===== config.mk =====
export PLATFORM = ihp-sg13g2
export DESIGN_NAME = truth_table_sweeper
export DESIGN_NICKNAME = d
export VERILOG_FILES = /design/src/rtl/truth_table_pkg.sv /design/src/rtl/tt_term_eval.sv /design/src/rtl/truth_table_sweeper.sv
export SDC_FILE = /design/constraint.sdc
export NUM_CORES = 1
export LEC_CHECK = 0
export ABC_CLOCK_PERIOD_IN_PS = 1700
export BUFFER_PORTS_ARGS = -buffer_cell sg13g2_buf_2
export CAP_MARGIN = 0
export CORE_MARGIN = 20
export CORE_UTILIZATION = 30
export CTS_CLUSTER_SIZE = 5
export DETAILED_ROUTE_END_ITERATION = 7
export GPL_TIMING_DRIVEN = 0
export HOLD_SLACK_MARGIN = 0.12
export RECOVER_POWER = 50
export SYNTH_ARGS = -nofsm -noshare
export SYNTH_HDL_FRONTEND = slang
export SYNTH_SLANG_ARGS = --single-unit

===== constraint.sdc =====
create_clock -name clk -period 1.7 [get_ports clk]
set_clock_uncertainty 0.05 [all_clocks]
set_input_delay 0.085 -clock clk [delete_from_list [all_inputs] [get_ports clk]]
set_output_delay 0.085 -clock clk [all_outputs]
set_load 0.1 [all_outputs]

===== src/rtl/truth_table_pkg.sv =====
// rtl/truth_table_pkg.sv - shared state encoding and sizing helpers for the truth-table sweeper
package truth_table_pkg;

  localparam int N_IN_MAX = 8;

  typedef enum logic [1:0] {
    IDLE  = 2'd0,
    SWEEP = 2'd1,
    DONE  = 2'd2
  } tt_state_e;

  function automatic int tt_size(input int n);
    return 1 << n;
  endfunction

endpackage


===== src/rtl/tt_term_eval.sv =====
// rtl/tt_term_eval.sv - combinational SoP/PoS evaluation of one truth-table row
// m is the minterm sum at idx; M is the maxterm product at idx (0 when maxterm idx is present).
module tt_term_eval
  import truth_table_pkg::*;
#(
  parameter  int N_IN = 4,
  localparam int T    = tt_size(N_IN)
) (
  input  logic [T-1:0]    lmin,
  input  logic [T-1:0]    lmax,
  input  logic [N_IN-1:0] idx,
  output logic            m,
  output logic            M
);

  assign m = lmin[idx];
  assign M = ~lmax[idx];

endmodule


===== src/rtl/truth_table_sweeper.sv =====
// rtl/truth_table_sweeper.sv - sweeps all input rows, streams (idx, m, M) beats and counts SoP/PoS disagreements
// Optional macro SWEEP_STOP_ON_MISMATCH_EN: end the sweep at the first disagreeing beat.
module truth_table_sweeper
  import truth_table_pkg::*;
#(
  parameter  int N_IN = 4,
  localparam int T    = tt_size(N_IN)
) (
  input  logic            clk,
  input  logic            reset,
  input  logic            start,
  input  logic [T-1:0]    minterm_mask,
  input  logic [T-1:0]    maxterm_mask,
  output logic            busy,
  output logic            out_valid,
  input  logic            out_ready,
  output logic [N_IN-1:0] out_idx,
  output logic            out_m,
  output logic            out_M,
  output logic            done,
  output logic [N_IN:0]   mismatch_cnt,
  output logic            equiv
);

  tt_state_e       r_state;
  tt_state_e       w_state_next;
  logic [T-1:0]    r_lmin;
  logic [T-1:0]    r_lmax;
  logic [N_IN-1:0] r_idx;
  logic [N_IN:0]   r_cnt;
  logic [N_IN:0]   w_cnt_next;
  logic            r_done;
  logic            r_equiv;
  logic            w_m;
  logic            w_M;
  logic            w_mis;
  logic            w_last;
  logic            w_stop;
  logic            w_accept;
  logic            w_xfer;
  logic            w_finish;

  tt_term_eval #(.N_IN(N_IN)) u_eval (
    .lmin (r_lmin),
    .lmax (r_lmax),
    .idx  (r_idx),
    .m    (w_m),
    .M    (w_M)
  );

  assign w_mis      = w_m ^ w_M;
  assign w_last     = &r_idx;
  assign w_cnt_next = r_cnt + {{N_IN{1'b0}}, w_mis};

`ifdef SWEEP_STOP_ON_MISMATCH_EN
  assign w_stop = w_mis;
`else
  assign w_stop = 1'b0;
`endif

  always_ff @(posedge clk or posedge reset) begin
    if (reset) r_state <= IDLE;
    else       r_state <= w_state_next;
  end

  always_comb begin
    w_state_next = r_state;
    busy         = 1'b0;
    out_valid    = 1'b0;
    w_accept     = 1'b0;
    w_xfer       = 1'b0;
    w_finish     = 1'b0;
    case (r_state)
      IDLE, DONE: begin
        if (start) begin
          w_accept     = 1'b1;
          w_state_next = SWEEP;
        end
      end
      SWEEP: begin
        busy      = 1'b1;
        out_valid = 1'b1;
        w_xfer    = out_ready;
        if (out_ready && (w_last || w_stop)) begin
          w_finish     = 1'b1;
          w_state_next = DONE;
        end
      end
      default: w_state_next = IDLE;
    endcase
  end

  // Finishing the sweep parks idx at 0 unless it stopped early on a failing row.
  always_ff @(posedge clk or posedge reset) begin
    if (reset) begin
      r_lmin  <= '0;
      r_lmax  <= '0;
      r_idx   <= '0;
      r_cnt   <= '0;
      r_done  <= 1'b0;
      r_equiv <= 1'b0;
    end else begin
      r_done <= 1'b0;
      if (w_accept) begin
        r_lmin  <= minterm_mask;
        r_lmax  <= maxterm_mask;
        r_idx   <= '0;
        r_cnt   <= '0;
        r_equiv <= 1'b0;
      end else if (w_xfer) begin
        r_cnt <= w_cnt_next;
        if (w_finish) begin
          r_done  <= 1'b1;
          r_equiv <= (w_cnt_next == '0);
          r_idx   <= w_stop ? r_idx : '0;
        end else begin
          r_idx <= r_idx + 1'b1;
        end
      end
    end
  end

  assign out_idx      = r_idx;
  assign out_m        = out_valid & w_m;
  assign out_M        = out_valid & w_M;
  assign done         = r_done;
  assign mismatch_cnt = r_cnt;
  assign equiv        = r_equiv;

endmodule


Yosys cells after proc, flatten, opt, wreduce, memory -nomap -nowiden --
Index checks and enable logic that the tools add are counted. W data, S select, Z words.
Word-level totals: register bits 45, bits of input ports 36
Operators by class: $add $sub $neg 2, $lt $le $gt $ge 1, equality and inequality tests 4, mux-type cells 24, bitwise operators 4, reduce and logical (&&, ||, !) cells 9
Operators by type and width (count):
- $mux W1 | 14
- $mux W4 | 3
- $mux W5 | 2
- $bmux W1 S4 | 2
- $add A5 B1 Y5 | 1
- $logic_not A5 Y1 | 1
- $lt A4 B5 Y1 const B | 1
- $add A4 B1 Y4 const B | 1
- $mux W2 | 2
- $ne A2 B2 Y1 const B | 2
- $pmux W2 S2 | 1
- $reduce_and A2 Y1 | 2
- $reduce_and A4 Y1 | 1
- $reduce_bool A2 Y1 | 2
- $and A1 B1 Y1 | 2
- $eq A2 B1 Y1 const B | 1
- $eq A2 B2 Y1 const B | 1
- $logic_not A2 Y1 | 1
- $reduce_or A2 Y1 | 1
- $logic_and A1 B1 Y1 | 1
- $not A1 Y1 | 1
- $xor A1 B1 Y1 | 1

Longest topological paths before layout --
Gate-level depths: netlist of run 1.
depth after elaboration 9, mapped depth 7

By module --
Synthesis of run 1 repeated with hierarchy kept, for this count alone.
Second synthesis, totals: cell total of the unflattened synthesis 158, area, all modules 3846.3 µm²
By module, submodules not included:
- truth_table_sweeper | instances 1, cells an instance 138, area each 3378.4 µm²
- tt_term_eval | instances 1, cells an instance 20, area each 468.0 µm²

Least setup slack after synthesis of run 1 --
OpenSTA, ideal clock, no wires.
path type register -> output, start point register r_idx[2] (netlist: out_idx[2]), end point output port out_M, arrival time 1.771 ns, data required time 1.565 ns, setup slack -0.206 ns, cell stages (with the launch flop) 5, path buffers 1, path through dfrbpq_1 buf_16 mux4_1 mux4_1 nor2b_1
On the way: longest elaborated chain between the ends 4
RTL lines:
- start, declared | RTL line truth_table_sweeper.sv:29 | logic [N_IN-1:0] r_idx;
- start signal, assigned | RTL line truth_table_sweeper.sv:115 | r_idx <= w_stop ? r_idx : '0;
- start signal, assigned | RTL line truth_table_sweeper.sv:117 | r_idx <= r_idx + 1'b1;
- $bmux W1 S4 | RTL line tt_term_eval.sv:17 | assign M = ~lmax[idx];
- $mux W1 (implied by the code) | RTL line tt_term_eval.sv:17
- $not A1 Y1 | RTL line tt_term_eval.sv:17
- $and A1 B1 Y1 | RTL line truth_table_sweeper.sv:125 | assign out_M = out_valid & w_M;
- end, declared | RTL line truth_table_sweeper.sv:19 | output logic out_M,
Every way passes these cells. The select of a mux whose other input is x is not followed.

Worst setup path in the final report of run 1 --
start point register r_idx[1] (netlist: out_idx[1]), end point register r_equiv (netlist: equiv)
On the way: longest elaborated chain between the ends 9, elaborated cells on any way between the ends 17
RTL lines:
- $bmux W1 S4 | RTL line tt_term_eval.sv:17
- $mux W1 (implied by the code) | RTL line tt_term_eval.sv:17
- $not A1 Y1 | RTL line tt_term_eval.sv:17
- $xor A1 B1 Y1 | RTL line truth_table_sweeper.sv:51 | assign w_mis = w_m ^ w_M;
- $add A5 B1 Y5 | RTL line truth_table_sweeper.sv:53 | assign w_cnt_next = r_cnt + {{N_IN{1'b0}}, w_mis};
- $logic_not A5 Y1 | RTL line truth_table_sweeper.sv:114 | r_equiv <= (w_cnt_next == '0);
- $mux W1 | RTL line truth_table_sweeper.sv:112 | if (w_finish) begin
- $mux W1 | RTL line truth_table_sweeper.sv:110 | end else if (w_xfer) begin
- $mux W1 | RTL line truth_table_sweeper.sv:104 | if (w_accept) begin
- end signal, assigned | RTL line truth_table_sweeper.sv:114
- end, declared | RTL line truth_table_sweeper.sv:33 | logic r_equiv;
Parallel ways exist; a longest one is shown, timed or not. The select of a mux whose other input is x is not followed. A chain may end at the register's enable or synchronous reset.

==> flow_summary.toml, run 1 <==
[grt]
grtUsageTotal_pct = 4.67
grt.overflow.total = 0
grt_pass1_vias = 1808
antenna_found_initial = 0
grt_first_pass_wirelength_um = 12200
grt_start_max_net_pins = 9

[power_and_ir_drop]
total_power_w = 0.00532
p_leak_nw = 492
irDropWorstVdd_mv = 8.54
power.density_nw_per_um2 = 993

[placement]
gp_congestion = 0.525
dp_hpwl_um = 6230
port_buffers = 50
dpl_cell_area_um2 = 4580

[synth]
syn_area_per_cell_um2 = 24.2
ys_types = 24
ys_seq_area_share_pct = 55.2
netlist_area_um2 = 3990
ys_warn_count = 1
ys_top_cells_by_area = "dfrbpq_1, mux2_1, mux4_1"
synth_nets = 201
synth_flop_cell = "dfrbpq_1"
synthCells = 165
ys_seq_elements = 45
yosysTopAreaCell = "dfrbpq_1"
synth_top_area_share_pct = 55.2

[drt]
routed_wl_um = 8080
route.detailed.drc = 0
via_count = 1616
firstDrtPassIters = 4
post_drt_wl_per_cell_um = 28.1
ant_nets = 0
drt_iter0_drc = 105
avgViaCountPerCell = 5.63

[critical_path]
max_stage_delay_ns = 0.24
r2r_cells = 9
crit_fanout = 8
critPathArrivalTime_ns = 1.67
end_kind = "flop"
slowest_stage = "mux4_1"
startpoint_type = "flop"
crit_cells = 9
required_ns = 1.74
regToRegSetupSlack_ns = 0.08
worstPathBufferInverterCount = 4
critPathTopFamily = "multiplexers"
crit_type = "reg -> reg"
worstPathCellList = "buf_16 -> buf_8 -> mux4_1 -> mux4_1 -> xnor2_1 -> buf_4 -> buf_4 -> mux2_1 -> o21ai_1"

[layout]
nFillCells = 751
final_nets = 318
drive_gt1_share_pct = 21.6
stdcell_area_um2 = 5360
n_antenna_cell = 0
syn2layout_area_growth_pct = 34.3

[clocking]
cts.sinks = 45
clkTransAtPathRegs_ns = 0.05
clock_path_buffers = 2
numCtsBuffers = 9
cts_tree = "done"
clk_latency_ns = 0.23
cts-root-buf = "buf_4"
h-tree-depth = 3

[worst_hold_path]
min_path_type = "in -> async"

[die]
rows = 29
start_util_pct = 31.7
core_um2 = 12600
ios = 51
die_area_um2 = 24100
chipHeight_um = 155
nWellTaps = 0
die_w_um = 155

[sta]
drv_fanout = 0
relSlewSlack_pct = 82.8
worst_pin_slew_ns = 0.430
hold_viol_final = 0
max_freq_mhz = 616
slew_violations = 0
setup_viol = 0
period_share_pct = 95.4
period_minus_slack_ns = 1.62

[status]
status = "completed"

[run]
cap_violations = 0
## final timing paths
check | from | end
min reg2reg | equiv | equiv
max | out_idx[1] | equiv
max in group asynchronous | reset | r_lmin[3]
min in group clk | equiv | equiv
max reg2reg | out_idx[1] | equiv
min | reset | out_idx[0]
## cells by family (layout without fill, tap and decap cells)
logic type | count (synthesis) | in the layout | synth area share (%)
AO/OA/AOI/OAI | 9 | 9 | 2.41
multiplexers | 43 | 43 | 24.5
flip-flops | 45 | 45 | 55.2
buffers and inverters | 15 | 137 | 5.23
AND/OR/NAND/NOR | 48 | 48 | 10.8
XOR/XNOR | 5 | 5 | 1.82
## cells in the mapped netlist, types with 2 or more instances
library cell and count:
nand4_1 7, buf_1 4, a21o_1 4, and2_1 5, xnor2_1 2, nand2b_1 3
xor2_1 3, buf_16 2, nand2_1 10, mux4_1 10, inv_1 4, a21oi_1 2
nor2b_1 4, mux2_1 33, nand3_1 8, nor2_1 7, buf_4 4, o21ai_1 3
dfrbpq_1 45
## tightest hold or removal path: cells and delay by family
family,cells,cell delay [ns]
buf+inv,3,0.24
## timing repair
item / in CTS / in global routing
hold buffers: 34 / 0
pin swaps: 0 / 1
setup endpoints to repair: 8 / 2
setup buffers: 2 / 3
resized for setup: 6 / 3
endpoints found under the hold margin: 35 / 0
## metrics by stage
stage | util, % | setup WS, ns | setup TNS (ns) | instances | hold slack (ns)
global route | 42.6 | -0.00604 | -0.00604 | 287 | 0.180
CTS | 42.5 | 0.00142 | 0 | 284 | 0.176
finish | 42.6 | 0.0777 | 0 | 287 | 0.173
floorplan | - | 0.129 | 0 | 165 | 0.164
detailed placement | 36.4 | -0.333 | -1.38 | 232 | 0.228
global placement | 35.4 | 0.164 | 0 | 215 | 0.227
## sequential cells by signal (all words and copies together), names as in the netlist
name / cells
equiv: 1
r_lmin: 16
r_state: 2
mismatch_cnt: 5
r_lmax: 16
done: 1
out_idx: 4
## per-layer routing
| layer | global-route usage (%) | share of wire, % | vias up | wire length (um) |
|---|---|---|---|---|
| Metal5 | 0 | 0.012 | - | 1 |
| Metal4 | 0.0768 | 1.9 | 2 | 156 |
| Metal1 | - | - | 881 | - |
| Metal2 | 10.4 | 50 | 701 | 4070 |
| Metal3 | 8.39 | 48 | 32 | 3850 |
## cell type report
type	instances	area (um^2)	share of cell area, %
buffer	11	180	3.35
sequential	45	2210	41.2
inverter	4	21.8	0.406
clock buffer	13	160	2.98
multi-input combinational	105	1590	29.6
timing repair buffer	106	1190	22.2
clock inverter	3	16.3	0.305
## layout by cell type, fill, tap and decap left out
| cell type | synthesis | final |
|---|---|---|
| nor4_1 | 1 | 1 |
| dfrbpq_2 | 0 | 2 |
| nor2b_1 | 4 | 2 |
| buf_2 | 1 | 40 |
| nor2_1 | 7 | 7 |
| buf_8 | 0 | 2 |
| nand2b_1 | 3 | 3 |
| buf_4 | 4 | 13 |
| dlygate4sd3_1 | 0 | 34 |
| and3_1 | 1 | 1 |
| xor2_1 | 3 | 3 |
| nand2_1 | 10 | 10 |
| mux2_1 | 33 | 33 |
| buf_16 | 2 | 2 |
| and2_1 | 5 | 5 |
| nand3_1 | 8 | 8 |
| o21ai_1 | 3 | 3 |
| nor2b_2 | 0 | 2 |
| dfrbpq_1 | 45 | 43 |
| xnor2_1 | 2 | 2 |
| nand4_1 | 7 | 7 |
| inv_1 | 4 | 7 |
| mux4_1 | 10 | 10 |
| nor3_1 | 1 | 1 |
| a21o_1 | 4 | 4 |
| and4_2 | 1 | 1 |
| buf_1 | 4 | 39 |
| a21oi_1 | 2 | 2 |
## power by group
part	switching, W	internal [W]
Combinational	0.00133	0.00120
Clock	0.000240	0.000226
Sequential	0.000222	0.00211
Note: power is estimated with default switching activity, not from simulation.
==> run 2, diff against run 1 <==
REMOVE_ABC_BUFFERS = 1   (was default)
==> run 2 against run 1 <==
  * Count of clock-buffer cells in the layout decreased by 4
  * Register-to-register slack better by 0.02 ns
  * First-iteration DRC count shrank 39%
  * Critical path type unchanged
==> flow_summary.toml, run 2 (synthesized netlist as in run 1, its figures left out) <==
[power_and_ir_drop]
p_sw_share_pct = 34.4
p_leak_nw = 502
clkPwrFrac_pct = 8.6
p_int_w = 0.00328
p_switching_w = 0.00172
power.density_nw_per_um2 = 969
irDropWorstVdd_mv = 14.7
seqPwrFrac_pct = 46.4
combPwrFrac_pct = 45.0

[clocking]
clock_path_buffers = 2
numCtsBuffers = 9
h-tree-depth = 3
cts.sinks = 45
clkTransAtPathRegs_ns = 0.05
cts_tree = "done"
cts-root-buf = "buf_4"
clk_latency_ns = 0.23

[sta]
rsz0062_at_grt = "no"
layout_setup_ws_ns = 0.0987
period_minus_slack_ns = 1.60
max_freq_mhz = 625
relSlewSlack_pct = 83.2
worst_pin_slew_ns = 0.421
period_share_pct = 94.2
drv_fanout = 0
setup_viol = 0
slew_violations = 0
hold_viol_final = 0

[critical_path]
r2r_cells = 7
crit_type = "reg -> reg"
worstPathCellList = "buf_2 -> mux4_1 -> mux4_1 -> xnor2_1 -> buf_2 -> and4_2 -> o21ai_1"
crit_end = "mismatch_cnt[2]"
r2r-start = "out_idx[2]"
crit_fanout = 8
regToRegSetupSlack_ns = 0.1
max_stage_delay_ns = 0.29
end_kind = "flop"
cp-startpoint = "out_idx[2]"
required_ns = 1.77
slowest_stage = "mux4_1"
r2r-end = "mismatch_cnt[2]"
critPathArrivalTime_ns = 1.67
startpoint_type = "flop"

[drt]
post_drt_wl_per_cell_um = 29.1
route.detailed.drc = 0
firstDrtPassIters = 4
drt_iter0_drc = 64
ant_nets = 0
avgViaCountPerCell = 5.68
routed_wl_um = 7980
via_count = 1556

[die]
core_um2 = 12600
ios = 51
start_util_pct = 31.7
rows = 29
chipHeight_um = 155
die_area_um2 = 24100
die_w_um = 155
nWellTaps = 0

[run]
cap_violations = 0

[worst_hold_path]
min_path_type = "in -> async"

[grt]
grt.overflow.total = 0
antenna_found_initial = 0
grt_first_pass_wirelength_um = 11800
grt_pass1_vias = 1715
grt_start_max_net_pins = 9
grtUsageTotal_pct = 4.57

[layout]
stdcell_area_um2 = 5150
drive_gt1_share_pct = 21.2
multi_input_area_um2 = 1580
final_common_cell = "buf_2"
nFillCells = 758
syn2layout_area_growth_pct = 29.1
n_antenna_cell = 0
finalNonFillerCells = 274
mostFrequentLayoutCells = "buf_2, dfrbpq_1, dlygate4sd3_1"
seqCellArea_um2 = 2210
final_nets = 309

[status]
status = "completed"

[placement]
dp_cells = 226
gp_congestion = 0.504
dp_hpwl_um = 6040
dpl_cell_area_um2 = 4420
dpl_worst_slack_ns = -0.332
port_buffers = 50
-- run 2: cell count changes in the layout (fill, tap and decap cells not counted), sizes merged --
| cell | previous run | this run |
|---|---|---|
| buf | 96 | 82 |
| dlygate4sd3 | 34 | 35 |
-- run 2: worst min path at each step --
stage / startpoint / end / slack (ns) / cells after the start
global route: reset / mismatch_cnt[4] / 0.21 / 3
CTS: reset / mismatch_cnt[4] / 0.22 / 3
floorplan: maxterm_mask[4] / r_lmax[4] / 0.16 / 1
finish: reset / mismatch_cnt[4] / 0.21 / 3
global placement: maxterm_mask[4] / r_lmax[4] / 0.22 / 2
detailed placement: minterm_mask[12] / r_lmin[12] / 0.22 / 2
-- run 2: timing repair --
| action | CTS | global route |
|---|---|---|
| pin swaps | 1 | 0 |
| gates resized for setup | 4 | 2 |
| setup buffers | 1 | 0 |
| hold endpoints to repair | 36 | 0 |
| hold buffers | 35 | 0 |
| setup endpoints to repair | 8 | 4 |
| cloned | 0 | 0 |
-- run 2: layout make-up --
cell class / instances / share of cell area (%)
multi-input cells: 105 / 30.6
clock inverters: 3 / 0.317
inverters: 4 / 0.422
flip-flops and latches: 45 / 42.8
clock buffers: 9 / 2.53
repair buffers: 108 / 23.3
-- run 2: critical path, delay by kind of cell, from the launching register on --
family	cells	cell delay (ns)
mux	2	0.52
flops	1	0.19
simple gates	1	0.21
xor+xnor	1	0.13
buf+inv	2	0.33
compound gates	1	0.06
-- run 2: per-stage QoR --
| step | utilization (%) | setup TNS, ns | total power (W) | hold WS [ns] |
|---|---|---|---|---|
| 6_report | 41.0 | 0 | 0.00500 | 0.212 |
| 5_1_grt | 41.0 | 0 | 0.00522 | 0.214 |
| 4_1_cts | 41.0 | 0 | 0.00502 | 0.220 |
| 3_5_place_dp | 35.1 | -1.30 | 0.00448 | 0.225 |
| 3_3_place_gp | 33.9 | -1.22 | 0.00438 | 0.224 |
| 2_1_floorplan | - | -10.06 | 0.00398 | 0.164 |
-- run 2: power groups by stage --
| stage | clock network [W] | registers, W | logic (W) |
|---|---|---|---|
| 2_1_floorplan | 0 | 0.00264 | 0.00133 |
| 3_3_place_gp | 0 | 0.00243 | 0.00196 |
| 3_5_place_dp | 0 | 0.00234 | 0.00214 |
| 4_1_cts | 0.000442 | 0.00232 | 0.00226 |
| 5_1_grt | 0.000478 | 0.00236 | 0.00238 |
| 6_report | 0.000429 | 0.00232 | 0.00225 |
-- run 2: layer usage --
layer   wire length (um)  up-vias  GRT usage [%]
Metal3              3750        8           7.50
Metal1                 -      854              -
Metal4                47        0              0
Metal5                 0        -              0
Metal2              4180      694           11.2
==> run 3, diff against run 2 <==
ABC_CLOCK_PERIOD_IN_PS = 1340   (was 1700)
clock period = 1.34 ns   (was 1.7 ns; I/O delays follow)
==> run 3 against run 2 <==
  * The flow now finishes with violations (setup timing)
  * Register-to-register slack got worse by 0.23 ns
  * Non-clock buffer count is 11 higher
  * Fmax rose by 8.9%
  * Hold slack got worse by 0.011 ns
  * Sequential cell count unchanged
  * Worst setup slack lost 0.23 ns
  * Critical path type unchanged
==> flow_summary.toml, run 3 (synthesized netlist as in run 1, its figures left out) <==
[clocking]
cts_tree = "done"
clock_path_buffers = 2
clk_latency_ns = 0.23
cts-root-buf = "buf_4"
numCtsBuffers = 9
h-tree-depth = 3
clkTransAtPathRegs_ns = 0.05
cts.sinks = 45

[grt]
grt_start_max_net_pins = 9
antenna_found_initial = 0
grt_pass1_vias = 1748
grtUsageTotal_pct = 4.67
grt_first_pass_wirelength_um = 12000
grt.overflow.total = 0

[placement]
gp_congestion = 0.504
dpl_cell_area_um2 = 4420
port_buffers = 50
dp_hpwl_um = 6040

[critical_path]
required_ns = 1.39
end_kind = "flop"
critPathArrivalTime_ns = 1.52
startpoint_type = "flop"
regToRegSetupSlack_ns = -0.13
crit_fanout = 7
crit_type = "reg -> reg"

[die]
core_um2 = 12600
die_area_um2 = 24100
die_w_um = 155
start_util_pct = 31.7
chipHeight_um = 155
rows = 29
nWellTaps = 0
ios = 51

[layout]
seqCellArea_um2 = 2210
n_antenna_cell = 0
nFillCells = 751
mostFrequentLayoutCells = "buf_2, dfrbpq_1, dlygate4sd3_1"
stdcell_area_um2 = 5320
final_common_cell = "buf_2"
multi_input_area_um2 = 1590
syn2layout_area_growth_pct = 33.3
final_nets = 320
drive_gt1_share_pct = 23.5

[status]
status = "complete, but fails checks"
violations = "setup timing"

[sta]
worst_pin_slew_ns = 0.420
tns_ns = -0.654
fin_hold_ws_ns = 0.201
period_share_pct = 110
rsz0062_at_grt = "yes"
period_minus_slack_ns = 1.47
relSlewSlack_pct = 83.3
slew_violations = 0
drv_fanout = 0
setup_viol = 8
hold_viol_final = 0
layout_setup_ws_ns = -0.131
max_freq_mhz = 680

[drt]
post_drt_wl_per_cell_um = 28.5
wl_metal4_um = 165
metal3_length_um = 3730
route.detailed.drc = 0
firstDrtPassIters = 4
via_count = 1598
routed_wl_um = 8130
drt-metal2-wl_um = 4230
avgViaCountPerCell = 5.61
drt_iter0_drc = 68
ant_nets = 0

[power_and_ir_drop]
p_leak_nw = 494
power.density_nw_per_um2 = 1280
irDropWorstVdd_mv = 15.9
total_power_w = 0.00682

[run]
cap_violations = 0

[worst_hold_path]
min_path_type = "in -> async"
## run 3: changes by cell type in the layout (fill, tap and decap cells not counted)
cell / change
nor2b_1: -2
dfrbpq_1: -1
buf_1: +5
buf_2: +3
nor2b_2: +2
buf_8: +2
buf_16: +1
dfrbpq_2: +1
## run 3: area by class of cell
type,count,area share [%]
multi-input combinational,105,29.8
clock inverter,3,0.307
sequential,45,41.5
clock buffer,9,2.46
inverter,4,0.409
timing repair buffer,119,25.5
## run 3: layer usage
metal   GRT usage (%)  share of wire (%)
Metal5              0                  0
Metal4              0                2.0
Metal3           7.59                 46
Metal2           11.6                 52
## run 3: worst paths after layout
| path | startpoint | endpoint | cells past startpoint |
|---|---|---|---|
| min in group clk | equiv | equiv | 2 |
| max in group asynchronous | reset | r_lmax[12] | 4 |
| max | out_idx[1] | mismatch_cnt[3] | 8 |
| min reg2reg | equiv | equiv | 2 |
| min | reset | mismatch_cnt[4] | 3 |
| max reg2reg | out_idx[1] | mismatch_cnt[3] | 8 |
## run 3: critical path, stage by stage, from the launching register on
cell      delay, ns
dfrbpq_2       0.21
buf_16         0.09
mux4_1         0.23
mux4_1         0.22
xnor2_1        0.13
buf_2          0.15
buf_1          0.08
a21o_1         0.10
nand4_1        0.08
## run 3: power breakdown
group / total (W) / switching, W / internal (W)
clock network: 0.000541 / 0.000288 / 0.000253
logic: 0.00334 / 0.00174 / 0.00160
registers: 0.00294 / 0.000269 / 0.00267
## run 3: repair_timing
action	in CTS	in global routing
gates resized for setup	17	1
pin swaps	2	2
hold endpoints to repair	37	0
setup endpoints to repair	8	8
hold buffers	35	0
setup buffers	10	2
## run 3: per-stage QoR
step                      utilization (%)  cells  worst slack (ns)
after floorplan                         -    154             -1.17
after global placement               33.9    204            -0.612
after detailed placement             35.1    226            -0.692
after CTS                            42.2    283            -0.114
after global routing                 42.3    285            -0.213
final                                42.3    285            -0.131
